The PDK used here is ASAP7 with modified .lib files: the timing, capacitance and power values were changed, while the .lef, .gds and wire RC files are unchanged. All results below are for the modified .lib, and differ from what the original PDK gives.

`config.mk`:
```
export PLATFORM = asap7
export DESIGN_NAME = fetch_stage_flat
export DESIGN_NICKNAME = d
export VERILOG_FILES = /design/src/rtl/lc3b_types.sv /design/src/rtl/fetch_stage_if.sv /design/src/rtl/fetch_perf_counter.sv /design/src/rtl/fetch_stage.sv /design/src/flat_wrapper.sv
export SDC_FILE = /design/constraint.sdc
export NUM_CORES = 1
export LEC_CHECK = 0
export ABC_AREA = 1
export BC_NLDM_LIB_FILES = /design/modified/asap7sc7p5t_AO_RVT_FF_nldm_211120.lib /design/modified/asap7sc7p5t_INVBUF_RVT_FF_nldm_220122.lib /design/modified/asap7sc7p5t_OA_RVT_FF_nldm_211120.lib /design/modified/asap7sc7p5t_SIMPLE_RVT_FF_nldm_211120.lib /design/modified/asap7sc7p5t_SEQ_RVT_FF_nldm_220123.lib
export BUFFER_PORTS_ARGS = -buffer_cell BUFx3_ASAP7_75t_R
export CORE_ASPECT_RATIO = 1.4
export CORE_MARGIN = 1
export CORE_UTILIZATION = 40
export CORNER = BC
export CTS_BUF_LIST = BUFx8_ASAP7_75t_R
export DETAILED_ROUTE_END_ITERATION = 6
export PLACE_DENSITY = 0.71
export SLEW_MARGIN = 20
export SYNTH_ARGS = -nofsm -noshare
export SYNTH_HDL_FRONTEND = slang
export SYNTH_SLANG_ARGS = --single-unit
```
`constraint.sdc`:
```
# times in ps, capacitances in fF
create_clock -name clk -period 170 [get_ports clk]
set_clock_uncertainty 10 [all_clocks]
set_input_delay 17 -clock clk [delete_from_list [all_inputs] [get_ports clk]]
set_output_delay 17 -clock clk [all_outputs]
set_load 3 [all_outputs]
```
`src/rtl/lc3b_types.sv`:
```
`default_nettype none
// ============================================================================
// Module   : lc3b_types
// Purpose  : Shared LC-3b word type, fetch-stage state encoding and PC step.
// Revision : 1.0 - initial release
// ============================================================================
package lc3b_types;

    typedef logic [15:0] lc3b_word;

    typedef enum logic [1:0] {
        FETCH_REQ    = 2'd0,
        FETCH_HOLD   = 2'd1,
        FETCH_SQUASH = 2'd2
    } fetch_state_t;

    localparam int LC3B_PC_STEP = 2;

endpackage
`default_nettype wire

```
`src/rtl/fetch_stage_if.sv`:
```
`default_nettype none
// ============================================================================
// Module   : fetch_stage_if
// Purpose  : Instruction-memory read/resp bus between fetch stage and memory.
// Revision : 1.0 - initial release
// ============================================================================
interface fetch_stage_if;
    import lc3b_types::*;

    logic     imem_read;
    lc3b_word imem_address;
    lc3b_word imem_rdata;
    logic     imem_resp;

    modport master (
        output imem_read,
        output imem_address,
        input  imem_rdata,
        input  imem_resp
    );

    modport slave (
        input  imem_read,
        input  imem_address,
        output imem_rdata,
        output imem_resp
    );

endinterface
`default_nettype wire

```
`src/rtl/fetch_perf_counter.sv`:
```
`default_nettype none
// ============================================================================
// Module   : fetch_perf_counter
// Purpose  : 16-bit saturating event counter with asynchronous reset.
// Revision : 1.0 - initial release
// ============================================================================
module fetch_perf_counter (
    input  wire logic        clk,
    input  wire logic        reset,
    input  wire logic        i_inc,
    output logic [15:0]      o_count
);

    localparam logic [15:0] c_MAX = 16'hFFFF;

    logic [15:0] r_count;

    always_ff @(posedge clk or posedge reset) begin
        if (reset) begin
            r_count <= '0;
        end else if (i_inc && (r_count != c_MAX)) begin
            r_count <= r_count + 16'd1;
        end
    end

    assign o_count = r_count;

endmodule
`default_nettype wire

```
`src/rtl/fetch_stage.sv`:
```
`default_nettype none
// ============================================================================
// Module   : fetch_stage
// Purpose  : LC-3b instruction fetch: owns the PC, reads imem, buffers one
//            instruction for the IF/ID barrier, handles redirects/squash.
//            Optional performance counters under macro FETCH_PERF_EN.
// Revision : 1.0 - initial release
// ============================================================================
module fetch_stage
    import lc3b_types::*;
#(
    parameter lc3b_word RESET_PC = 16'h0000,
    parameter int       PC_STEP  = LC3B_PC_STEP
) (
    input  wire logic      clk,
    input  wire logic      reset,
    input  wire logic      stall,
    input  wire logic      redirect,
    input  wire lc3b_word  redirect_pc,
    fetch_stage_if.master  imem,
    output lc3b_word       ir_out,
    output lc3b_word       pc_out,
    output logic           valid_out
`ifdef FETCH_PERF_EN
    ,
    output logic [15:0]    perf_fetched,
    output logic [15:0]    perf_squashed
`endif
);

    localparam lc3b_word c_PC_STEP = lc3b_word'(PC_STEP);

    fetch_state_t r_state;
    fetch_state_t w_next_state;
    lc3b_word     r_pc;
    lc3b_word     r_pend_pc;

    always_ff @(posedge clk or posedge reset) begin
        if (reset) begin
            r_state <= FETCH_REQ;
        end else begin
            r_state <= w_next_state;
        end
    end

    always_comb begin
        w_next_state = r_state;
        case (r_state)
            FETCH_REQ: begin
                if (imem.imem_resp) begin
                    w_next_state = redirect ? FETCH_REQ : FETCH_HOLD;
                end else if (redirect) begin
                    w_next_state = FETCH_SQUASH;
                end
            end
            FETCH_HOLD: begin
                if (redirect || !stall) begin
                    w_next_state = FETCH_REQ;
                end
            end
            FETCH_SQUASH: begin
                if (imem.imem_resp) begin
                    w_next_state = FETCH_REQ;
                end
            end
            default: w_next_state = FETCH_REQ;
        endcase
    end

    always_comb begin
        imem.imem_read    = (r_state != FETCH_HOLD);
        imem.imem_address = r_pc;
    end

    // Datapath: the address register only moves once the outstanding read
    // has completed, so imem_address stays stable while imem_read is high.
    always_ff @(posedge clk or posedge reset) begin
        if (reset) begin
            r_pc      <= RESET_PC;
            r_pend_pc <= RESET_PC;
            ir_out    <= '0;
            pc_out    <= '0;
            valid_out <= 1'b0;
        end else begin
            case (r_state)
                FETCH_REQ: begin
                    if (imem.imem_resp) begin
                        if (redirect) begin
                            r_pc <= redirect_pc;
                        end else begin
                            ir_out    <= imem.imem_rdata;
                            pc_out    <= r_pc;
                            valid_out <= 1'b1;
                        end
                    end else if (redirect) begin
                        r_pend_pc <= redirect_pc;
                    end
                end
                FETCH_HOLD: begin
                    if (redirect) begin
                        valid_out <= 1'b0;
                        r_pc      <= redirect_pc;
                    end else if (!stall) begin
                        valid_out <= 1'b0;
                        r_pc      <= r_pc + c_PC_STEP;
                    end
                end
                FETCH_SQUASH: begin
                    if (imem.imem_resp) begin
                        r_pc <= redirect ? redirect_pc : r_pend_pc;
                    end else if (redirect) begin
                        r_pend_pc <= redirect_pc;
                    end
                end
                default: ;
            endcase
        end
    end

`ifdef FETCH_PERF_EN
    logic w_accept;
    logic w_squash;

    assign w_accept = valid_out && !stall;
    assign w_squash = imem.imem_resp &&
                      (((r_state == FETCH_REQ) && redirect) || (r_state == FETCH_SQUASH));

    fetch_perf_counter u_perf_fetched (
        .clk     (clk),
        .reset   (reset),
        .i_inc   (w_accept),
        .o_count (perf_fetched)
    );

    fetch_perf_counter u_perf_squashed (
        .clk     (clk),
        .reset   (reset),
        .i_inc   (w_squash),
        .o_count (perf_squashed)
    );
`endif

endmodule
`default_nettype wire

```
`src/flat_wrapper.sv`:
```
// flat-port wrapper written by rule: the top's interface ports become plain ports
module fetch_stage_flat import lc3b_types::*;
#(
    parameter lc3b_word RESET_PC = 16'h0000,
    parameter int       PC_STEP  = LC3B_PC_STEP
)
  (clk, reset, stall, redirect, redirect_pc, ir_out, pc_out, valid_out, imem_imem_read, imem_imem_address, imem_imem_rdata, imem_imem_resp);
  fetch_stage_if imem_i ();
  input  wire logic clk;
  input  wire logic reset;
  input  wire logic stall;
  input  wire logic redirect;
  input  wire lc3b_word redirect_pc;
  output lc3b_word ir_out;
  output lc3b_word pc_out;
  output logic valid_out;
  output wire logic [$bits(imem_i.imem_read)-1:0] imem_imem_read;
  output wire logic [$bits(imem_i.imem_address)-1:0] imem_imem_address;
  input wire logic [$bits(imem_i.imem_rdata)-1:0] imem_imem_rdata;
  input wire logic [$bits(imem_i.imem_resp)-1:0] imem_imem_resp;
  assign imem_imem_read = imem_i.imem_read;
  assign imem_imem_address = imem_i.imem_address;
  assign imem_i.imem_rdata = imem_imem_rdata;
  assign imem_i.imem_resp = imem_imem_resp;
  fetch_stage #(.RESET_PC(RESET_PC), .PC_STEP(PC_STEP)) u_core (.clk(clk), .reset(reset), .stall(stall), .redirect(redirect), .redirect_pc(redirect_pc), .imem(imem_i), .ir_out(ir_out), .pc_out(pc_out), .valid_out(valid_out));
endmodule
```
`asap7_excerpts/config.mk`:
```
# Excerpt of asap7/config.mk
# The design's config.mk overrides what is set with ?=.
export DONT_USE_CELLS          = *x1p*_ASAP7* *xp*_ASAP7*
export DONT_USE_CELLS          += SDF* ICG*
export PLACE_DENSITY ?= 0.60
export MIN_ROUTING_LAYER       ?= M2
export MIN_CLK_ROUTING_LAYER   ?= M4
export MAX_ROUTING_LAYER       ?= M7
```
`asap7_excerpts/tech.lef`:
```
# Excerpt of asap7/lef/asap7_tech_1x_201209.lef
LAYER M1
  TYPE ROUTING ;
  DIRECTION VERTICAL ;
  PITCH 0.036 ;
  WIDTH 0.018 ;
END M1
LAYER M2
  TYPE ROUTING ;
  DIRECTION HORIZONTAL ;
  WIDTH 0.018 ;
  PITCH 0.045 0.036 ;
END M2
LAYER M3
  TYPE ROUTING ;
  DIRECTION VERTICAL ;
  PITCH 0.036 ;
  WIDTH 0.018 ;
END M3
LAYER M4
  TYPE ROUTING ;
  DIRECTION HORIZONTAL ;
  PITCH 0.048 ;
  WIDTH 0.024 ;
END M4
LAYER M5
  TYPE ROUTING ;
  DIRECTION VERTICAL ;
  PITCH 0.048 ;
  WIDTH 0.024 ;
END M5
LAYER M6
  TYPE ROUTING ;
  DIRECTION HORIZONTAL ;
  PITCH 0.064 ;
  WIDTH 0.032 ;
END M6
LAYER M7
  TYPE ROUTING ;
  DIRECTION VERTICAL ;
  PITCH 0.064 ;
  WIDTH 0.032 ;
  TYPE ROUTING ;
  DIRECTION VERTICAL ;
END M7
# Excerpt of asap7/lef/asap7sc7p5t_28_R_1x_220121a.lef
SITE asap7sc7p5t
  CLASS CORE ;
  SIZE 0.054 BY 0.270 ;
END asap7sc7p5t
```
`asap7_excerpts/setRC.tcl`:
```
# Excerpt of asap7/setRC.tcl
# kohm/um and fF/um, for estimates until the routed wires are extracted.
set_layer_rc -layer M2 -resistance 4.62311E-02 -capacitance 1.84542E-01
set_layer_rc -layer M3 -resistance 3.63251E-02 -capacitance 1.53955E-01
set_layer_rc -layer M4 -resistance 2.03083E-02 -capacitance 1.89434E-01
set_layer_rc -layer M5 -resistance 1.93005E-02 -capacitance 1.71593E-01
set_layer_rc -layer M6 -resistance 1.18619E-02 -capacitance 1.76146E-01
set_layer_rc -layer M7 -resistance 1.25311E-02 -capacitance 1.47030E-01
set_wire_rc -signal -resistance 3.23151E-02 -capacitance 1.73323E-01
set_wire_rc -clock -resistance 5.13971E-02 -capacitance 1.44549E-01
```
`asap7_excerpts/modified/cells.lib`:
```
/* modified .lib (not the original values) */
/* Excerpt of the modified library that the flow read. Cells: for some kinds of gate, the type with
   the most total area after synthesis (run 1). It also covers part of the worst setup path after
   layout (run 1). Some of that path's arcs have their delay table, with only the index points near
   the path's slews and loads. Where several tables fit an arc's edges, the slowest sets its delay;
   tables that set no delay on this path are left out. Further tables are examples, with their first
   few index points only. All files have the units and conditions of the first. Everything else is
   left out. */
/* /design/modified/asap7sc7p5t_AO_RVT_FF_nldm_211120.lib (modified) */
library (asap7sc7p5t_AO_RVT_FF_nldm_211120) {
  delay_model : table_lookup;
  capacitive_load_unit (1,ff);
  leakage_power_unit : "1pW";
  time_unit : "1ps";
  voltage_unit : "1V";
  nom_voltage : 0.77;
  lu_table_template (delay_template_7x7_x1) {
    variable_1 : input_net_transition;
    variable_2 : total_output_net_capacitance;
  }
  power_lut_template (power_template_7x7_x1) {
    variable_1 : input_transition_time;
    variable_2 : total_output_net_capacitance;
  }
  cell (AO21x1_ASAP7_75t_R) {
    area : 0.08748;
    leakage_power () {
      value : 41.8277;
    }
    pin (Y) {
      direction : output;
      function : "(A1 * A2) + (B)";
      internal_power () {
        related_pin : "B";
        when : "(!A1 * !A2)";
        rise_power (power_template_7x7_x1) {
          index_1 ("5, 10");
          index_2 ("0.72, 1.44");
          values ( \
            "0.149476, 0.156508", \
            "0.142298, 0.148085" \
          );
        }
      }
    }
    pin (A1) {
      direction : input;
      capacitance : 0.651008;
    }
    pin (A2) {
      direction : input;
      capacitance : 0.665882;
    }
    pin (B) {
      direction : input;
      capacitance : 0.666186;
    }
  }
  cell (AOI21x1_ASAP7_75t_R) {
    area : 0.11664;
    pin (Y) {
      direction : output;
      function : "(!A1 * !B) + (!A2 * !B)";
      timing () {
        related_pin : "B";
        timing_sense : negative_unate;
        timing_type : combinational;
        when : "(A1 * !A2)";
        cell_rise (delay_template_7x7_x1) {
          index_1 ("5, 10");
          index_2 ("0.36, 0.72, 1.44");
          values ( \
            "4.34428, 4.99901, 6.25039", \
            "5.31302, 5.96943, 7.23532" \
          );
        }
      }
    }
    pin (A1) {
      direction : input;
      capacitance : 1.30178;
    }
    pin (A2) {
      direction : input;
      capacitance : 1.14426;
    }
    pin (B) {
      direction : input;
      capacitance : 1.3037;
    }
  }
}
/* /design/modified/asap7sc7p5t_INVBUF_RVT_FF_nldm_220122.lib (modified) */
library (asap7sc7p5t_INVBUF_RVT_FF_nldm_211120) {
  lu_table_template (delay_template_7x7_x1) {
    variable_1 : input_net_transition;
    variable_2 : total_output_net_capacitance;
  }
  cell (BUFx2_ASAP7_75t_R) {
    area : 0.0729;
    leakage_power () {
      value : 88.7182;
    }
    pin (Y) {
      direction : output;
      function : "A";
    }
    pin (A) {
      direction : input;
      capacitance : 0.652057;
    }
  }
  cell (BUFx6f_ASAP7_75t_R) {
    area : 0.1458;
    pin (Y) {
      direction : output;
      function : "A";
      timing () {
        related_pin : "A";
        timing_sense : positive_unate;
        timing_type : combinational;
        cell_fall (delay_template_7x7_x1) {
          index_1 ("20, 40");
          index_2 ("11.52, 23.04, 46.08");
          values ( \
            "16.844, 20.772, 28.2794", \
            "20.5951, 24.6078, 32.1414" \
          );
        }
      }
    }
    pin (A) {
      direction : input;
      capacitance : 1.50647;
    }
  }
  cell (INVx1_ASAP7_75t_R) {
    area : 0.04374;
    leakage_power () {
      value : 16.3081;
    }
    pin (Y) {
      direction : output;
      function : "!A";
    }
    pin (A) {
      direction : input;
      capacitance : 0.717902;
    }
  }
  cell (INVx3_ASAP7_75t_R) {
    area : 0.0729;
    pin (Y) {
      direction : output;
      function : "!A";
      timing () {
        related_pin : "A";
        timing_sense : negative_unate;
        timing_type : combinational;
        cell_rise (delay_template_7x7_x1) {
          index_1 ("20, 40, 80");
          index_2 ("1.44, 2.88, 5.76, 11.52");
          values ( \
            "4.9837, 6.5348, 8.98718, 12.7912", \
            "6.60478, 8.73609, 12.0362, 17.0322", \
            "8.91922, 11.7303, 16.1902, 22.7257" \
          );
        }
      }
    }
    pin (A) {
      direction : input;
      capacitance : 2.05742;
    }
  }
}
/* /design/modified/asap7sc7p5t_OA_RVT_FF_nldm_211120.lib (modified) */
library (asap7sc7p5t_OA_RVT_FF_nldm_211120) {
  lu_table_template (delay_template_7x7_x1) {
    variable_1 : input_net_transition;
    variable_2 : total_output_net_capacitance;
  }
  cell (OA21x2_ASAP7_75t_R) {
    area : 0.10206;
    pin (Y) {
      direction : output;
      function : "(A1 * B) + (A2 * B)";
      timing () {
        related_pin : "B";
        timing_sense : positive_unate;
        timing_type : combinational;
        when : "(A1 * !A2)";
        cell_rise (delay_template_7x7_x1) {
          index_1 ("10, 20, 40");
          index_2 ("1.44, 2.88");
          values ( \
            "12.3399, 14.1754", \
            "13.6308, 15.4637", \
            "15.6334, 17.5141" \
          );
        }
      }
    }
    pin (A1) {
      direction : input;
      capacitance : 0.661642;
    }
    pin (A2) {
      direction : input;
      capacitance : 0.693884;
    }
    pin (B) {
      direction : input;
      capacitance : 0.680863;
    }
  }
  cell (OAI21x1_ASAP7_75t_R) {
    area : 0.11664;
    leakage_power () {
      value : 55.8605;
    }
    pin (Y) {
      direction : output;
      function : "(!A1 * !A2) + (!B)";
    }
    pin (A1) {
      direction : input;
      capacitance : 1.32595;
    }
    pin (A2) {
      direction : input;
      capacitance : 1.15444;
    }
    pin (B) {
      direction : input;
      capacitance : 1.47541;
    }
  }
}
/* /design/modified/asap7sc7p5t_SIMPLE_RVT_FF_nldm_211120.lib (modified) */
library (asap7sc7p5t_SIMPLE_RVT_FF_nldm_250407) {
  lu_table_template (delay_template_7x7) {
    variable_1 : input_net_transition;
    variable_2 : total_output_net_capacitance;
  }
  power_lut_template (power_template_7x7) {
    variable_1 : input_transition_time;
    variable_2 : total_output_net_capacitance;
  }
  cell (AND2x2_ASAP7_75t_R) {
    area : 0.08748;
    cell_leakage_power : 99.6146;
    leakage_power () {
      value : 99.6146;
    }
    pin (Y) {
      direction : output;
      function : "(A * B)";
      timing () {
        related_pin : "A";
        timing_sense : positive_unate;
        timing_type : combinational;
        cell_fall (delay_template_7x7) {
          index_1 ("20, 40");
          index_2 ("1.44, 2.88");
          values ( \
            "13.871, 15.4512", \
            "17.5571, 19.207" \
          );
        }
      }
    }
    pin (A) {
      direction : input;
      capacitance : 0.63339;
    }
    pin (B) {
      direction : input;
      capacitance : 0.646252;
    }
  }
  cell (NAND2x1_ASAP7_75t_R) {
    area : 0.08748;
    cell_leakage_power : 62.0694;
    leakage_power () {
      value : 62.0694;
    }
    pin (Y) {
      direction : output;
      function : "(!A) + (!B)";
      timing () {
        related_pin : "A";
        timing_sense : negative_unate;
        timing_type : combinational;
        cell_rise (delay_template_7x7) {
          index_1 ("5, 10, 20");
          index_2 ("0.72, 1.44");
          values ( \
            "7.36719, 9.26934", \
            "8.92428, 10.8378", \
            "11.6796, 13.9564" \
          );
        }
      }
    }
    pin (A) {
      direction : input;
      capacitance : 1.32715;
    }
    pin (B) {
      direction : input;
      capacitance : 1.32908;
    }
  }
  cell (NOR2x1_ASAP7_75t_R) {
    area : 0.08748;
    cell_leakage_power : 35.3221;
    leakage_power () {
      value : 35.3221;
    }
    pin (Y) {
      direction : output;
      function : "(!A * !B)";
      timing () {
        related_pin : "B";
        timing_sense : negative_unate;
        timing_type : combinational;
        cell_fall (delay_template_7x7) {
          index_1 ("10, 20");
          index_2 ("0.72, 1.44, 2.88");
          values ( \
            "6.10062, 7.8022, 10.8181", \
            "7.57685, 9.82679, 13.4249" \
          );
        }
      }
      internal_power () {
        related_pin : "B";
        rise_power (power_template_7x7) {
          index_1 ("5, 10, 20");
          index_2 ("0.72, 1.44, 2.88");
          values ( \
            "0.565294, 0.578358, 0.588865", \
            "0.550769, 0.561603, 0.57588", \
            "0.548202, 0.553699, 0.562805" \
          );
        }
      }
    }
    pin (A) {
      direction : input;
      capacitance : 1.06765;
    }
    pin (B) {
      direction : input;
      capacitance : 1.08211;
    }
  }
  cell (TIEHIx1_ASAP7_75t_R) {
    area : 0.04374;
    cell_leakage_power : 0.847549;
    leakage_power () {
      value : 0.847549;
    }
    pin (H) {
      direction : output;
      function : "1";
    }
  }
  cell (XOR2x2_ASAP7_75t_R) {
    area : 0.16038;
    cell_leakage_power : 121.444;
    leakage_power () {
      value : 121.444;
    }
    pin (Y) {
      direction : output;
      function : "(A * !B) + (!A * B)";
      timing () {
        related_pin : "A";
        timing_sense : non_unate;
        timing_type : combinational;
        cell_rise (delay_template_7x7) {
          index_1 ("5, 10, 20");
          index_2 ("1.44, 2.88, 5.76");
          values ( \
            "22.2974, 24.7928, 29.0408", \
            "23.7137, 26.2132, 30.4603", \
            "26.177, 28.6785, 32.9283" \
          );
        }
      }
    }
    pin (A) {
      direction : input;
      capacitance : 1.29457;
    }
    pin (B) {
      direction : input;
      capacitance : 1.40626;
    }
  }
}
/* /design/modified/asap7sc7p5t_SEQ_RVT_FF_nldm_220123.lib (modified) */
library (asap7sc7p5t_SEQ_RVT_FF_nldm_220123) {
  lu_table_template (delay_template_7x7) {
    variable_1 : input_net_transition;
    variable_2 : total_output_net_capacitance;
  }
  power_lut_template (passive_power_template_7x1) {
    variable_1 : input_transition_time;
  }
  cell (DFFASRHQNx1_ASAP7_75t_R) {
    area : 0.37908;
    leakage_power () {
      value : 169.697;
    }
    pin (QN) {
      direction : output;
      function : "IQN";
      timing () {
        related_pin : "CLK";
        timing_sense : non_unate;
        timing_type : rising_edge;
        cell_fall (delay_template_7x7) {
          index_1 ("10, 20");
          index_2 ("2.88, 5.76");
          values ( \
            "31.3914, 37.6512", \
            "33.2144, 39.4745" \
          );
        }
      }
    }
    pin (CLK) {
      direction : input;
      capacitance : 0.598751;
      internal_power () {
        when : "(!D * !RESETN * !SETN * !QN)";
        rise_power (passive_power_template_7x1) {
          index_1 ("5, 10");
          values ( \
            "0.311085, 0.306584" \
          );
        }
      }
    }
    pin (D) {
      direction : input;
      capacitance : 0.741881;
    }
    pin (RESETN) {
      direction : input;
      capacitance : 0.955462;
    }
    pin (SETN) {
      direction : input;
      capacitance : 1.38571;
    }
    ff (IQN,IQNN) {
      clear : "!SETN";
      clocked_on : "CLK";
      next_state : "!D";
      preset : "!RESETN";
    }
  }
}
```
# results with the modified .lib
# Word level (Yosys, flattened, before mapping)

Index checks and enable logic that the tools add are counted.
W data, S select, Z words.

Word-level logic and storage cells: 48
Register bits after elaboration: 67
Input port bits: 37
Output and inout port bits: 50

Bitwise logic cells: 2
Add/subtract/negate cells: 1
Eq/ne operators: 10
Reductions and logical operators: 11
Mux-type cells: 18

Operators with widths:

| cell                    | count |
|---|---|
| $mux W16                | 6 |
| $pmux W16 S3            | 1 |
| $add A16 B2 Y16 const B | 1 |
| $mux W2                 | 4 |
| $ne A2 B2 Y1 const B    | 4 |
| $ne A3 B3 Y1 const B    | 2 |
| $pmux W2 S3             | 1 |
| $reduce_and A3 Y1       | 2 |
| $mux W1                 | 5 |
| $reduce_and A5 Y1       | 1 |
| $ne A2 B1 Y1 const B    | 2 |
| $reduce_and A4 Y1       | 1 |
| $reduce_bool A3 Y1      | 1 |
| $eq A2 B1 Y1 const B    | 1 |
| $eq A2 B2 Y1 const B    | 1 |
| $logic_not A2 Y1        | 1 |
| $not A1 Y1              | 2 |
| $pmux W1 S2             | 1 |
| $reduce_and A2 Y1       | 1 |
| $reduce_bool A2 Y1      | 1 |
| $reduce_or A2 Y1        | 1 |
| $logic_not A1 Y1        | 1 |
| $logic_or A1 B1 Y1      | 1 |

# Longest topological paths before layout

Gate-level depths: netlist (run 1).

Depth after elaboration: 4
Mapped depth: 9
Gate-level depth less buffers: 8

# Worst setup path after synthesis (run 1)

No wires, ideal clock.

Path type: flip-flop to flip-flop
Start point: reg u_core.r_state[0]
End point: reg u_core.r_pc[1], in the netlist u_core.imem.imem_address[1]
Buffers on the path: 1
Library setup time: 9.6 ps
Clock period less this slack: 144.0 ps
Arrival: 124.4 ps
Stages on the path, launching flop included: 9
Required time: 150.4 ps
Slack: 26.0 ps
Cells stage by stage: DFFASRHQNx1 -> INVx3 -> NOR2x1 -> INVx2 -> OA21x2 -> OAI21x1 -> BUFx6f -> AND2x2 -> AOI21x1

Longest elaborated chain between the ends: 3
Elaborated cells between the ends (all ways): 10
Those cells by class: 6 x eq/ne; 1 x mux; 3 x reduce/logical

RTL lines:

| what                                                        | RTL line           | source |
|---|---|---|
| start, declared                                             | fetch_stage.sv:33  | `fetch_state_t r_state;` |
| start signal, assigned                                      | fetch_stage.sv:42  | `r_state <= w_next_state;` |
| $eq A2 B1 Y1, or another cell as far along                  | fetch_stage.sv:85  | `case (r_state)` |
| $ne A3 B3 Y1 (no source line), or another cell as far along | -                  |  |
| $reduce_and A5 Y1 (no source line)                          | -                  |  |
| end signal, assigned                                        | fetch_stage.sv:89  | `r_pc <= redirect_pc;` |
| end signal, assigned                                        | fetch_stage.sv:102 | `r_pc <= redirect_pc;` |
| end signal, assigned                                        | fetch_stage.sv:105 | `r_pc <= r_pc + c_PC_STEP;` |
| end, declared                                               | fetch_stage.sv:35  | `lc3b_word r_pc;` |

Several ways; a longest one is shown, not always the timed one.
A chain may end at the register's enable or synchronous reset.

# Final worst setup path (run 1)

Start point: reg u_core.r_state[0]
End point: reg u_core.r_pc[12], in the netlist u_core.imem.imem_address[12]

The elaborated chain is that of the path after synthesis.

# The excerpt's cells in the synthesized netlist (run 1)

Instances and area:

| cell             | count | total area (um^2) |
|---|---|---|
| DFFASRHQNx1      | 67    | 25.398 |
| NOR2x1           | 78    | 6.823 |
| AO21x1           | 72    | 6.299 |
| AND2x2           | 39    | 3.412 |
| INVx1            | 70    | 3.062 |
| AOI21x1          | 22    | 2.566 |
| OAI21x1          | 14    | 1.633 |
| BUFx2            | 14    | 1.021 |
| OA21x2           | 9     | 0.919 |
| NAND2x1          | 5     | 0.437 |
| XOR2x2           | 2     | 0.321 |
| BUFx6f           | 2     | 0.292 |
| INVx3            | 2     | 0.146 |
| TIEHIx1          | 1     | 0.044 |
| other types (12) | 44    | 5.395 |
| all cells        | 441   | 57.766 |

# Worst setup path after layout (run 1), arc by arc

Extracted parasitics: loads include the wires, and delays are computed at the effective capacitance, not at the whole load.

Path type: flip-flop to flip-flop
Launch clock arrival: 33.7 ps

Arc by arc:

| cell        | timing arc | edge in and out | wire delay to the input (ps) | input transition (ps) | fanout | load (fF) | arc delay (ps) | arrival at the output (ps) |
|---|---|---|---|---|---|---|---|---|
| DFFASRHQNx1 | CLK->QN    | rise->fall      | 0.0                          | 11.2                  | 3      | 5.07      | 36.2           | 69.9 |
| INVx3       | A->Y       | fall->rise      | 0.3                          | 25.6                  | 3      | 4.78      | 8.8            | 79.0 |
| NOR2x1      | B->Y       | rise->fall      | 0.2                          | 11.5                  | 2      | 2.39      | 10.1           | 89.4 |
| INVx2       | A->Y       | fall->rise      | 0.2                          | 14.0                  | 7      | 6.53      | 10.0           | 99.5 |
| OA21x2      | B->Y       | rise->rise      | 0.2                          | 15.8                  | 1      | 1.66      | 13.3           | 113.0 |
| OAI21x1     | B->Y       | rise->fall      | 0.2                          | 6.9                   | 5      | 5.55      | 11.9           | 125.1 |
| BUFx6f      | A->Y       | fall->fall      | 0.6                          | 21.9                  | 24     | 24.96     | 17.9           | 143.5 |
| AND2x2      | A->Y       | fall->fall      | 8.4                          | 33.7                  | 1      | 1.47      | 16.4           | 168.3 |
| AOI21x1     | B->Y       | fall->rise      | 0.2                          | 5.7                   | 1      | 0.78      | 5.2            | 173.7 |

Arrival: 173.8 ps
Required time: 183.8 ps
Slack: 10.1 ps

# results with the modified .lib
==> impl_metrics.py, run 1 <==
metrics = {
    "worst_setup_path": {
        "crit_fanout": 24,
        "crit_buf_inv": 3,
        "path_cells": "INVx3 -> NOR2x1 -> INVx2 -> OA21x2 -> OAI21x1 -> BUFx6f -> AND2x2 -> AOI21x1",
        "end_kind": "flip-flop",
        "critPathMaxStageDelay_ps": 36,
        "critPathKind": "flip-flop to flip-flop",
        "cp.required_ps": 184,
        "arrival_ps": 174,
        "cp-start-kind": "flip-flop",
        "cpLargestDelayFamily": "buffers and inverters",
        "slowest_stage": "DFFASRHQNx1",
    },
    "power": {
        "p_per_area_nw_per_um2": 35200,
        "ir_worst_vdd_v": 0.0106,
        "static-leakage-power_nw": 31.3,
    },
    "clocking": {
        "path_clk_slew_ps": 11,
        "clock_latency_ps": 34,
        "clock-root-buffer": "BUFx8",
        "numClockSinks": 67,
        "cts_made_buffers": 9,
        "cts_tree": "built",
        "htree_levels": 3,
        "clock_path_buffers": 2,
        "cts_resized": 0,
        "cts_setup_buffers": 0,
    },
    "global_route": {
        "track_usage_pct": 7.73,
        "globalRouteOverflowTotal": 0,
        "grt_pass1_wl_um": 2000,
        "grt_pass1_vias": 4297,
        "grt_max_degree": 43,
    },
    "logic_synthesis": {
        "yosysSeqAreaShare_pct": 44.0,
        "ys_types": 26,
        "synth_top_area_share_pct": 44.0,
        "ys_ff_latch": 67,
        "yosys-top-cells-area": "DFFASRHQNx1 44%, NOR2x1 12%, AO21x1 11%",
        "syn_area_um2": 57.8,
        "synth_flop_cell": "DFFASRHQNx1",
        "synth_most_common_cell": "NOR2x1",
        "yosys_warnings": 1,
        "synth_top_cell_by_area": "DFFASRHQNx1",
        "synth_common_cells": "78 x NOR2x1, 72 x AO21x1, 70 x INVx1, 67 x DFFASRHQNx1, 39 x AND2x2",
        "postSynthCellCount": 441,
        "avgSynthCellArea_um2": 0.131,
        "synth-async-reset-ratio_pct": 100,
    },
    "final_layout": {
        "drive_gt1_share_pct": 35.0,
        "num-fill-cells": 741,
        "syn_to_final_growth_pct": 33.6,
        "antenna_cells": 0,
        "fin_nets": 689,
        "final_area_um2": 77.2,
    },
    "drt": {
        "wl_per_cell_um": 1.58,
        "wirelength_um": 1200,
        "drt_first_pass_iters": 3,
        "vias_per_cell": 5.81,
        "drt_iter0_markers": 113,
        "dr_total_vias": 4425,
        "top_layer_used": "M5",
        "m4_length_um": 80,
        "drcViolationCount": 0,
        "ant_nets": 0,
        "drt-m2-wl_um": 437,
        "routed-wl-m3_um": 634,
    },
    "timing": {
        "finalHoldViolCount": 0,
        "min_period_ps": 160,
        "finalCritPeriodShare_pct": 94.1,
        "setup_viol_count_final": 0,
        "finalWorstSetupSlack_ps": 10.1,
        "drv_slew": 0,
        "relSlewSlack_pct": 79.0,
        "fin_tns_setup_ps": 0,
        "worst_pin_slew_ps": 67.1,
        "rsz0062_at_grt": "no",
        "clock.fmax_mhz": 6250,
    },
    "min_path": {
        "hp-class": "primary input to flip-flop",
    },
    "place": {
        "hpwlAfterDp_um": 908,
        "gp_congestion": 0.550,
        "post_dp_cell_area_um2": 70.7,
        "port_buffers": 86,
        "place_ws_ps": 17.0,
    },
    "status": {
        "status": "complete, no violations",
    },
    "floorplan": {
        "ioPinCount": 87,
        "die_area_um2": 197,
        "fp-row-count": 52,
        "initial_core_util_pct": 40.7,
        "die_x_um": 12.2,
        "fp.dieH_um": 16.2,
        "core_area_um2": 142,
    },
    "job": {
        "drv_cap": 0,
    },
}
timing repair:
action	in CTS	in global routing
hold endpoints to repair	93	1
hold buffers	56	1
endpoints found under the setup margin	0	0
registers in the layout, indices dropped and copies added (netlist names):
| register | cells |
|---|---|
| u_core.valid_out | 1 |
| u_core.imem.imem_address | 16 |
| u_core.r_pend_pc | 16 |
| u_core.ir_out | 16 |
| u_core.pc_out | 16 |
| u_core.r_state | 2 |
logic make-up after synthesis:
group                  synth area share (%)
AO/OA/AOI/OAI                          25.7
AND/OR/NAND/NOR                        20.7
buffers and inverters                  8.99
flip-flops                             44.0
XOR/XNOR                              0.555
other                                0.0757
cell type report:
type                       instances  area [µm²]  area share, %
clock buffer                      11        1.92           2.49
clock inverter                     5       0.379          0.491
inverter                          77        3.50           4.53
multi-input combinational        276        27.1           35.2
sequential                        67        25.4           32.9
tap                              104        3.03           3.93
tie                               67        2.93           3.80
timing repair buffer             154        12.9           16.7
cells in the final DEF (no fill, tap or decap), drive strengths merged, types with 2 or more instances in the layout:
cell / netlist / final
AND2: 39 / 39
AND3: 8 / 8
AND4: 2 / 2
AO21: 72 / 72
AO22: 10 / 10
AOI21: 22 / 22
AOI211: 5 / 5
AOI22: 6 / 6
BUF: 20 / 165
DFFASRHQN: 67 / 67
INV: 77 / 82
NAND2: 5 / 5
NOR2: 80 / 80
OA21: 9 / 9
OAI21: 14 / 14
TIEHI: 1 / 67
XOR2: 2 / 2
layer usage:
metal	global-route usage (%)	vias to the layer above
M1	-	1759
M2	15.7	2383
M3	17.1	226
M4	1.98	57
M5	2.68	0
M6	0	0
M7	0	-
worst reg2reg max path, delay by kind of cell, from the launching register on:
kind / cells / stage delay, ps
compound gates: 3 / 31
simple gates: 2 / 35
flops: 1 / 36
buf+inv: 3 / 38
metrics by stage:
stage | std cells | power, mW | utilization [%] | hold WS (ps)
after floorplan | 507 | 1.64 | - | 7.42
after global placement | 688 | 2.00 | 49.9 | 17.7
after detailed placement | 688 | 2.01 | 49.9 | 17.9
after CTS | 760 | 2.73 | 54.4 | 0.241
after global routing | 761 | 2.80 | 54.4 | 1.84
final | 761 | 2.72 | 54.4 | 1.63
report_power, final:
group	internal, mW	leakage, nW	switching (mW)
Clock	0.417	1.84	0.262
Combinational	0.631	22.5	0.572
Sequential	0.682	6.95	0.151
final timing paths:
kind | endpoint | cells after the start | start | slack [ps]
min in group asynchronous | u_core.pc_out[3]$_DFFE_PP0P_ | 4 | reset | 3
worst max register to register | u_core.imem.imem_address[12]$_DFFE_PP0P_ | 8 | u_core.r_state[0]$_DFFE_PP0P_ | 10
worst min-delay path | u_core.r_state[0]$_DFFE_PP0P_ | 5 | redirect | 2
worst min register to register | u_core.imem.imem_address[3]$_DFFE_PP0P_ | 1 | u_core.imem.imem_address[3]$_DFFE_PP0P_ | 19
worst max-delay path | u_core.imem.imem_address[12]$_DFFE_PP0P_ | 8 | u_core.r_state[0]$_DFFE_PP0P_ | 10
max in group asynchronous | u_core.pc_out[7]$_DFFE_PP0P_ | 4 | reset | 127
Note: power is estimated with default switching activity, not from simulation.
==> run 2: changes to the inputs <==
- ABC_AREA: 1 -> default
- PLACE_DENSITY: 0.71 -> 0.72
# results with the modified .lib
==> impl_metrics.py, run 2 <==
metrics = {
    "final_layout": {
        "drive_gt1_share_pct": 42.6,
        "final_common_cell": "BUFx3",
        "syn_to_final_growth_pct": 36.2,
        "antenna_cells": 0,
        "mostFrequentLayoutCells": "109 x BUFx3, 67 x INVx1, 67 x DFFASRHQNx1, 67 x TIEHIx1, 52 x BUFx2",
        "num-fill-cells": 724,
        "stdcell_count": 719,
        "fin_util_pct": 55.1,
        "fin_nets": 649,
    },
    "power": {
        "p_per_area_nw_per_um2": 34000,
        "p_int_mw": 1.69,
        "power.total_mw": 2.55,
        "p_switching_mw": 0.860,
        "pwr-share-comb_pct": 42.7,
        "switching_share_pct": 33.7,
        "p_clk_share_pct": 27.3,
        "ir_worst_vdd_v": 0.0106,
        "seq_power_share_pct": 30.0,
        "static-leakage-power_nw": 31.6,
    },
    "timing": {
        "clock.fmax_mhz": 6230,
        "finalCritPeriodShare_pct": 94.4,
        "rsz0062_at_grt": "no",
        "finalWorstSetupSlack_ps": 9.54,
        "relSlewSlack_pct": 67.9,
        "finalHoldViolCount": 0,
        "min_period_ps": 160,
        "drv_slew": 0,
        "setup_viol_count_final": 0,
        "worst_pin_slew_ps": 103,
        "fin_tns_setup_ps": 0,
    },
    "clocking": {
        "htree_levels": 3,
        "clock-root-buffer": "BUFx8",
        "numClockSinks": 67,
        "cts_made_buffers": 9,
        "cts_tree": "built",
        "cts_resized": 0,
        "path_clk_slew_ps": 13,
        "clock_latency_ps": 34,
        "clock_path_buffers": 2,
    },
    "logic_synthesis": {
        "synth_top_cell_by_area": "DFFASRHQNx1",
        "postSynthCellCount": 398,
        "avgSynthCellArea_um2": 0.138,
        "synth_comb_area_leader": "compound AO/OA/AOI/OAI gates",
        "synth-simple-area-share_pct": 17.8,
        "synth_common_cells": "67 x DFFASRHQNx1, 67 x INVx1, 43 x OA21x2, 31 x AO21x1, 25 x NAND2x1",
        "yosys-top-cells-area": "DFFASRHQNx1 46%, OA21x2 8.0%, INVx1 5.3%",
        "synth_top_area_share_pct": 46.1,
        "syn_area_um2": 55.1,
        "synth_flop_cell": "DFFASRHQNx1",
        "yosys_warnings": 1,
        "ys_ff_latch": 67,
        "synth_fa_ha_area_share_pct": 0,
        "yosysSeqAreaShare_pct": 46.1,
        "synth_compound_area_share_pct": 25.7,
        "synth-xor-area-share_pct": 0.291,
        "ys_types": 36,
        "synth-async-reset-ratio_pct": 100,
    },
    "worst_setup_path": {
        "r2r_start": "u_core.imem.imem_address[4]$_DFFE_PP0P_",
        "end_kind": "flip-flop",
        "path_cells": "OR5x1 -> OR4x1 -> OR5x1 -> OA211x2 -> OAI21x1",
        "crit_fanout": 5,
        "slowest_stage": "DFFASRHQNx1",
        "cp-start-kind": "flip-flop",
        "critPathKind": "flip-flop to flip-flop",
        "cp.required_ps": 183,
        "crit_top_cell": "OR5x1",
        "critPathMaxStageDelay_ps": 35,
        "arrival_ps": 174,
        "r2r_setup_slack_ps": 10,
        "ff2ff_path_depth": 5,
        "r2r-end": "u_core.imem.imem_address[15]$_DFFE_PP0P_",
    },
    "floorplan": {
        "core_area_um2": 136,
        "ioPinCount": 87,
        "die_x_um": 11.9,
        "initial_core_util_pct": 40.5,
        "fp.dieH_um": 15.9,
        "die_area_um2": 189,
        "fp-row-count": 51,
    },
    "place": {
        "place_inst": 651,
        "gp_congestion": 0.571,
        "port_buffers": 86,
        "hpwlAfterDp_um": 899,
        "place_ws_ps": 11.4,
    },
    "drt": {
        "vias_per_cell": 6.17,
        "drt_first_pass_iters": 3,
        "dr_total_vias": 4435,
        "drcViolationCount": 0,
        "wl_per_cell_um": 1.65,
        "drt_iter0_markers": 134,
        "ant_nets": 0,
        "wirelength_um": 1190,
    },
    "global_route": {
        "m4_usage_pct": 2.10,
        "grt_pass1_vias": 4371,
        "track_usage_pct": 8.09,
        "m3_usage_pct": 18.0,
        "grt_max_degree": 68,
        "grt_busiest_layer": "M3",
        "grt_use_m2_pct": 15.9,
        "globalRouteOverflowTotal": 0,
        "grt_pass1_wl_um": 1980,
    },
    "min_path": {
        "min_to": "u_core.ir_out[2]$_DFFE_PP0P_",
        "hold_start": "imem_imem_rdata[2]",
        "hp-class": "primary input to flip-flop",
        "hold_depth": 4,
    },
    "job": {
        "drv_cap": 0,
    },
    "status": {
        "status": "complete, no violations",
    },
}
run 2: layer usage:
layer,vias up,wire length (µm)
M6,0,0
M7,-,0
M3,248,633
M1,1700,-
M4,68,97
M2,2419,387
M5,0,67
run 2: cell families (layout without fill, tap and decap cells):
kind of cell,Yosys count,after routing
compound gates,124,124
xor+xnor,1,1
buf+inv,98,251
flops,67,67
other cells,1,67
simple gates,107,107
run 2: worst max path at each step:
stage,start,endpoint,slack (ps),depth (start not counted)
6_report,u_core.imem.imem_address[4]$_DFFE_PP0P_,u_core.imem.imem_address[15]$_DFFE_PP0P_,10,5
5_1_grt,u_core.r_state[1]$_DFFE_PP0P_,imem_imem_read,7,3
4_1_cts,u_core.imem.imem_address[4]$_DFFE_PP0P_,u_core.imem.imem_address[15]$_DFFE_PP0P_,10,5
3_5_place_dp,u_core.imem.imem_address[4]$_DFFE_PP0P_,u_core.imem.imem_address[15]$_DFFE_PP0P_,11,5
3_3_place_gp,u_core.imem.imem_address[4]$_DFFE_PP0P_,u_core.imem.imem_address[15]$_DFFE_PP0P_,13,5
2_1_floorplan,u_core.imem.imem_address[2]$_DFFE_PP0P_,u_core.imem.imem_address[15]$_DFFE_PP0P_,14,6
run 2: what timing repair did:
| action | CTS | global route |
|---|---|---|
| hold buffers | 52 | 0 |
| hold endpoints to repair | 47 | 0 |
| setup buffers | 0 | 0 |
run 2: power groups by stage:
stage / Clock [mW] / Combinational, mW / Sequential [mW]
6_report: 0.698 / 1.09 / 0.765
5_1_grt: 0.721 / 1.13 / 0.772
4_1_cts: 0.704 / 1.09 / 0.766
3_5_place_dp: 0 / 1.06 / 0.776
3_3_place_gp: 0 / 1.05 / 0.772
2_1_floorplan: 0 / 0.692 / 0.777
run 2: worst max-delay path, delay by kind of cell, from the launching register on:
family / cells / cell delay [ps]
AND/OR/NAND/NOR: 3 / 80
AO/OA/AOI/OAI: 2 / 26
flip-flops: 1 / 35
run 2: stage by stage:
step           area (µm²)  hold WS, ps
6_report             75.0         1.20
4_1_cts              75.0         1.51
5_1_grt              75.0         1.28
3_3_place_gp         68.8         19.4
3_5_place_dp         68.8         19.3
2_1_floorplan        58.0         9.10
run 2: cell type report:
cell class	instances	area, µm²	area share, %
multi-input combinational	232	24.1	32.2
clock buffer	11	1.92	2.57
inverter	68	2.99	3.98
tie	67	2.93	3.91
timing repair buffer	167	14.2	18.9
sequential	67	25.4	33.9
tap	102	2.97	3.97
clock inverter	5	0.467	0.622
==> run 3: changes to the inputs <==
- BUFFER_PORTS_ARGS: -buffer_cell BUFx3_ASAP7_75t_R -> default
- DONT_BUFFER_PORTS: default -> 1
- PLACE_DENSITY: 0.72 -> 0.66
# results with the modified .lib
==> impl_metrics.py, run 3 (same netlist as run 2, synthesis figures left out) <==
metrics = {
    "clocking": {
        "cts_made_buffers": 9,
        "clock-root-buffer": "BUFx8",
        "path_clk_slew_ps": 12,
        "htree_levels": 3,
        "clock_latency_ps": 35,
        "cts_resized": 0,
        "cts_tree": "built",
        "clock_path_buffers": 2,
        "numClockSinks": 67,
    },
    "min_path": {
        "hold_depth": 3,
        "min_to": "u_core.r_state[1]$_DFFE_PP0P_",
        "hold_start": "redirect",
        "hp-class": "primary input to flip-flop",
    },
    "power": {
        "p_per_area_nw_per_um2": 32800,
        "static-leakage-power_nw": 28.0,
        "ir_worst_vdd_v": 0.0106,
    },
    "worst_setup_path": {
        "r2r-end": "u_core.imem.imem_address[13]$_DFFE_PP0P_",
        "r2r_start": "u_core.imem.imem_address[4]$_DFFE_PP0P_",
        "end_kind": "flip-flop",
        "cp-start-kind": "flip-flop",
        "crit_fanout": 5,
        "cp.required_ps": 184,
        "ff2ff_path_depth": 6,
        "arrival_ps": 180,
        "crit_start": "u_core.imem.imem_address[4]$_DFFE_PP0P_",
        "critPathKind": "flip-flop to flip-flop",
        "r2r_setup_slack_ps": 4,
    },
    "drt": {
        "vias_per_cell": 6.19,
        "wl_per_cell_um": 1.79,
        "drcViolationCount": 0,
        "m4_length_um": 115,
        "routed-wl-m3_um": 646,
        "drt-m2-wl_um": 399,
        "drt_first_pass_iters": 3,
        "wirelength_um": 1210,
        "ant_nets": 0,
        "dr_total_vias": 4182,
        "drt_iter0_markers": 65,
    },
    "timing": {
        "drv_slew": 0,
        "relSlewSlack_pct": 66.1,
        "min_period_ps": 166,
        "setup_viol_count_final": 0,
        "hold_slack_ps": 0.324,
        "finalHoldViolCount": 0,
        "rsz0062_at_grt": "no",
        "worst_pin_slew_ps": 108,
        "fin_tns_setup_ps": 0,
        "finalCritPeriodShare_pct": 97.6,
        "clock.fmax_mhz": 6030,
    },
    "final_layout": {
        "final_common_cell": "BUFx2",
        "fin_nets": 606,
        "final_area_um2": 70.6,
        "syn_to_final_growth_pct": 28.1,
        "mostFrequentLayoutCells": "96 x BUFx2, 67 x INVx1, 67 x DFFASRHQNx1, 67 x TIEHIx1, 43 x OA21x2",
        "antenna_cells": 0,
        "drive_gt1_share_pct": 38.3,
    },
    "place": {
        "port_buffers": 0,
        "post_dp_cell_area_um2": 61.1,
        "gp_congestion": 0.571,
        "hpwlAfterDp_um": 852,
    },
    "global_route": {
        "track_usage_pct": 8.07,
        "grt_pass1_wl_um": 1940,
        "grt_max_degree": 68,
        "grt_pass1_vias": 3962,
        "globalRouteOverflowTotal": 0,
    },
    "floorplan": {
        "die_x_um": 11.9,
        "fp.dieH_um": 15.9,
        "initial_core_util_pct": 40.5,
        "fp-row-count": 51,
        "core_area_um2": 136,
        "die_area_um2": 189,
        "ioPinCount": 87,
    },
    "status": {
        "status": "complete, no violations",
    },
    "job": {
        "drv_cap": 0,
    },
}
run 3: changes by cell type in the layout (fill, tap and decap cells not counted), sizes merged:
cell  before  now
INV       73   74
BUF      178  134
run 3: how the worst max path moves through the flow:
| stage | end | slack, ps |
|---|---|---|
| 2_1_floorplan | u_core.imem.imem_address[15]$_DFFE_PP0P_ | 14 |
| 6_report | u_core.imem.imem_address[13]$_DFFE_PP0P_ | 4 |
| 3_3_place_gp | u_core.imem.imem_address[15]$_DFFE_PP0P_ | 13 |
| 4_1_cts | u_core.ir_out[13]$_DFFE_PP0P_ | 5 |
| 3_5_place_dp | u_core.imem.imem_address[15]$_DFFE_PP0P_ | 11 |
| 5_1_grt | u_core.imem.imem_address[13]$_DFFE_PP0P_ | 0.8 |
run 3: final cells by class:
| cell class | count | area, µm² |
|---|---|---|
| Clock buffer | 10 | 1.75 |
| Clock inverter | 6 | 0.525 |
| Fill cell | 723 | 65.5 |
| Inverter | 68 | 2.99 |
| Multi-Input combinational cell | 232 | 24.1 |
| Sequential cell | 67 | 25.4 |
| Tap cell | 102 | 2.97 |
| Tie cell | 67 | 2.93 |
| Timing Repair Buffer | 124 | 9.86 |
run 3: what timing repair did:
action                                  in CTS  in global routing
endpoints found under the setup margin       0                  4
endpoints found under the hold margin      117                  1
setup buffers                                0                  1
hold buffers                                95                  1
run 3: per-stage QoR:
stage,power [mW],setup WS (ps),util [%],cells
CTS,2.32,5.11,51.7,674
finish,2.32,4.12,51.8,676
floorplan,1.47,13.6,-,464
global placement,1.55,13.3,44.9,563
global route,2.39,0.831,51.8,676
detailed placement,1.56,11.2,44.9,563
run 3: critical path, stage by stage, from the launching register on:
cell and delay [ps]:
DFFASRHQNx1 35, OR3x1 24, OR5x1 33, OR5x1 25, OA21x2 10, AOI22x1 6, BUFx2 11
run 3: power breakdown:
| part | internal (mW) | switching (mW) | leakage [nW] | total (mW) |
|---|---|---|---|---|
| registers | 0.677 | 0.0837 | 7.12 | 0.761 |
| clock network | 0.389 | 0.278 | 1.75 | 0.667 |
| logic | 0.419 | 0.469 | 19.2 | 0.888 |
run 3: per-layer routing:
layer  up-vias  global-route usage (%)  share of wire, %
M1        1614                       -                 -
M2        2278                    15.7                33
M3         230                    18.0                53
M4          60                    2.77               9.5
M5           0                    2.59               4.1
M6           0                       0                 0
M7           -                       0                 0
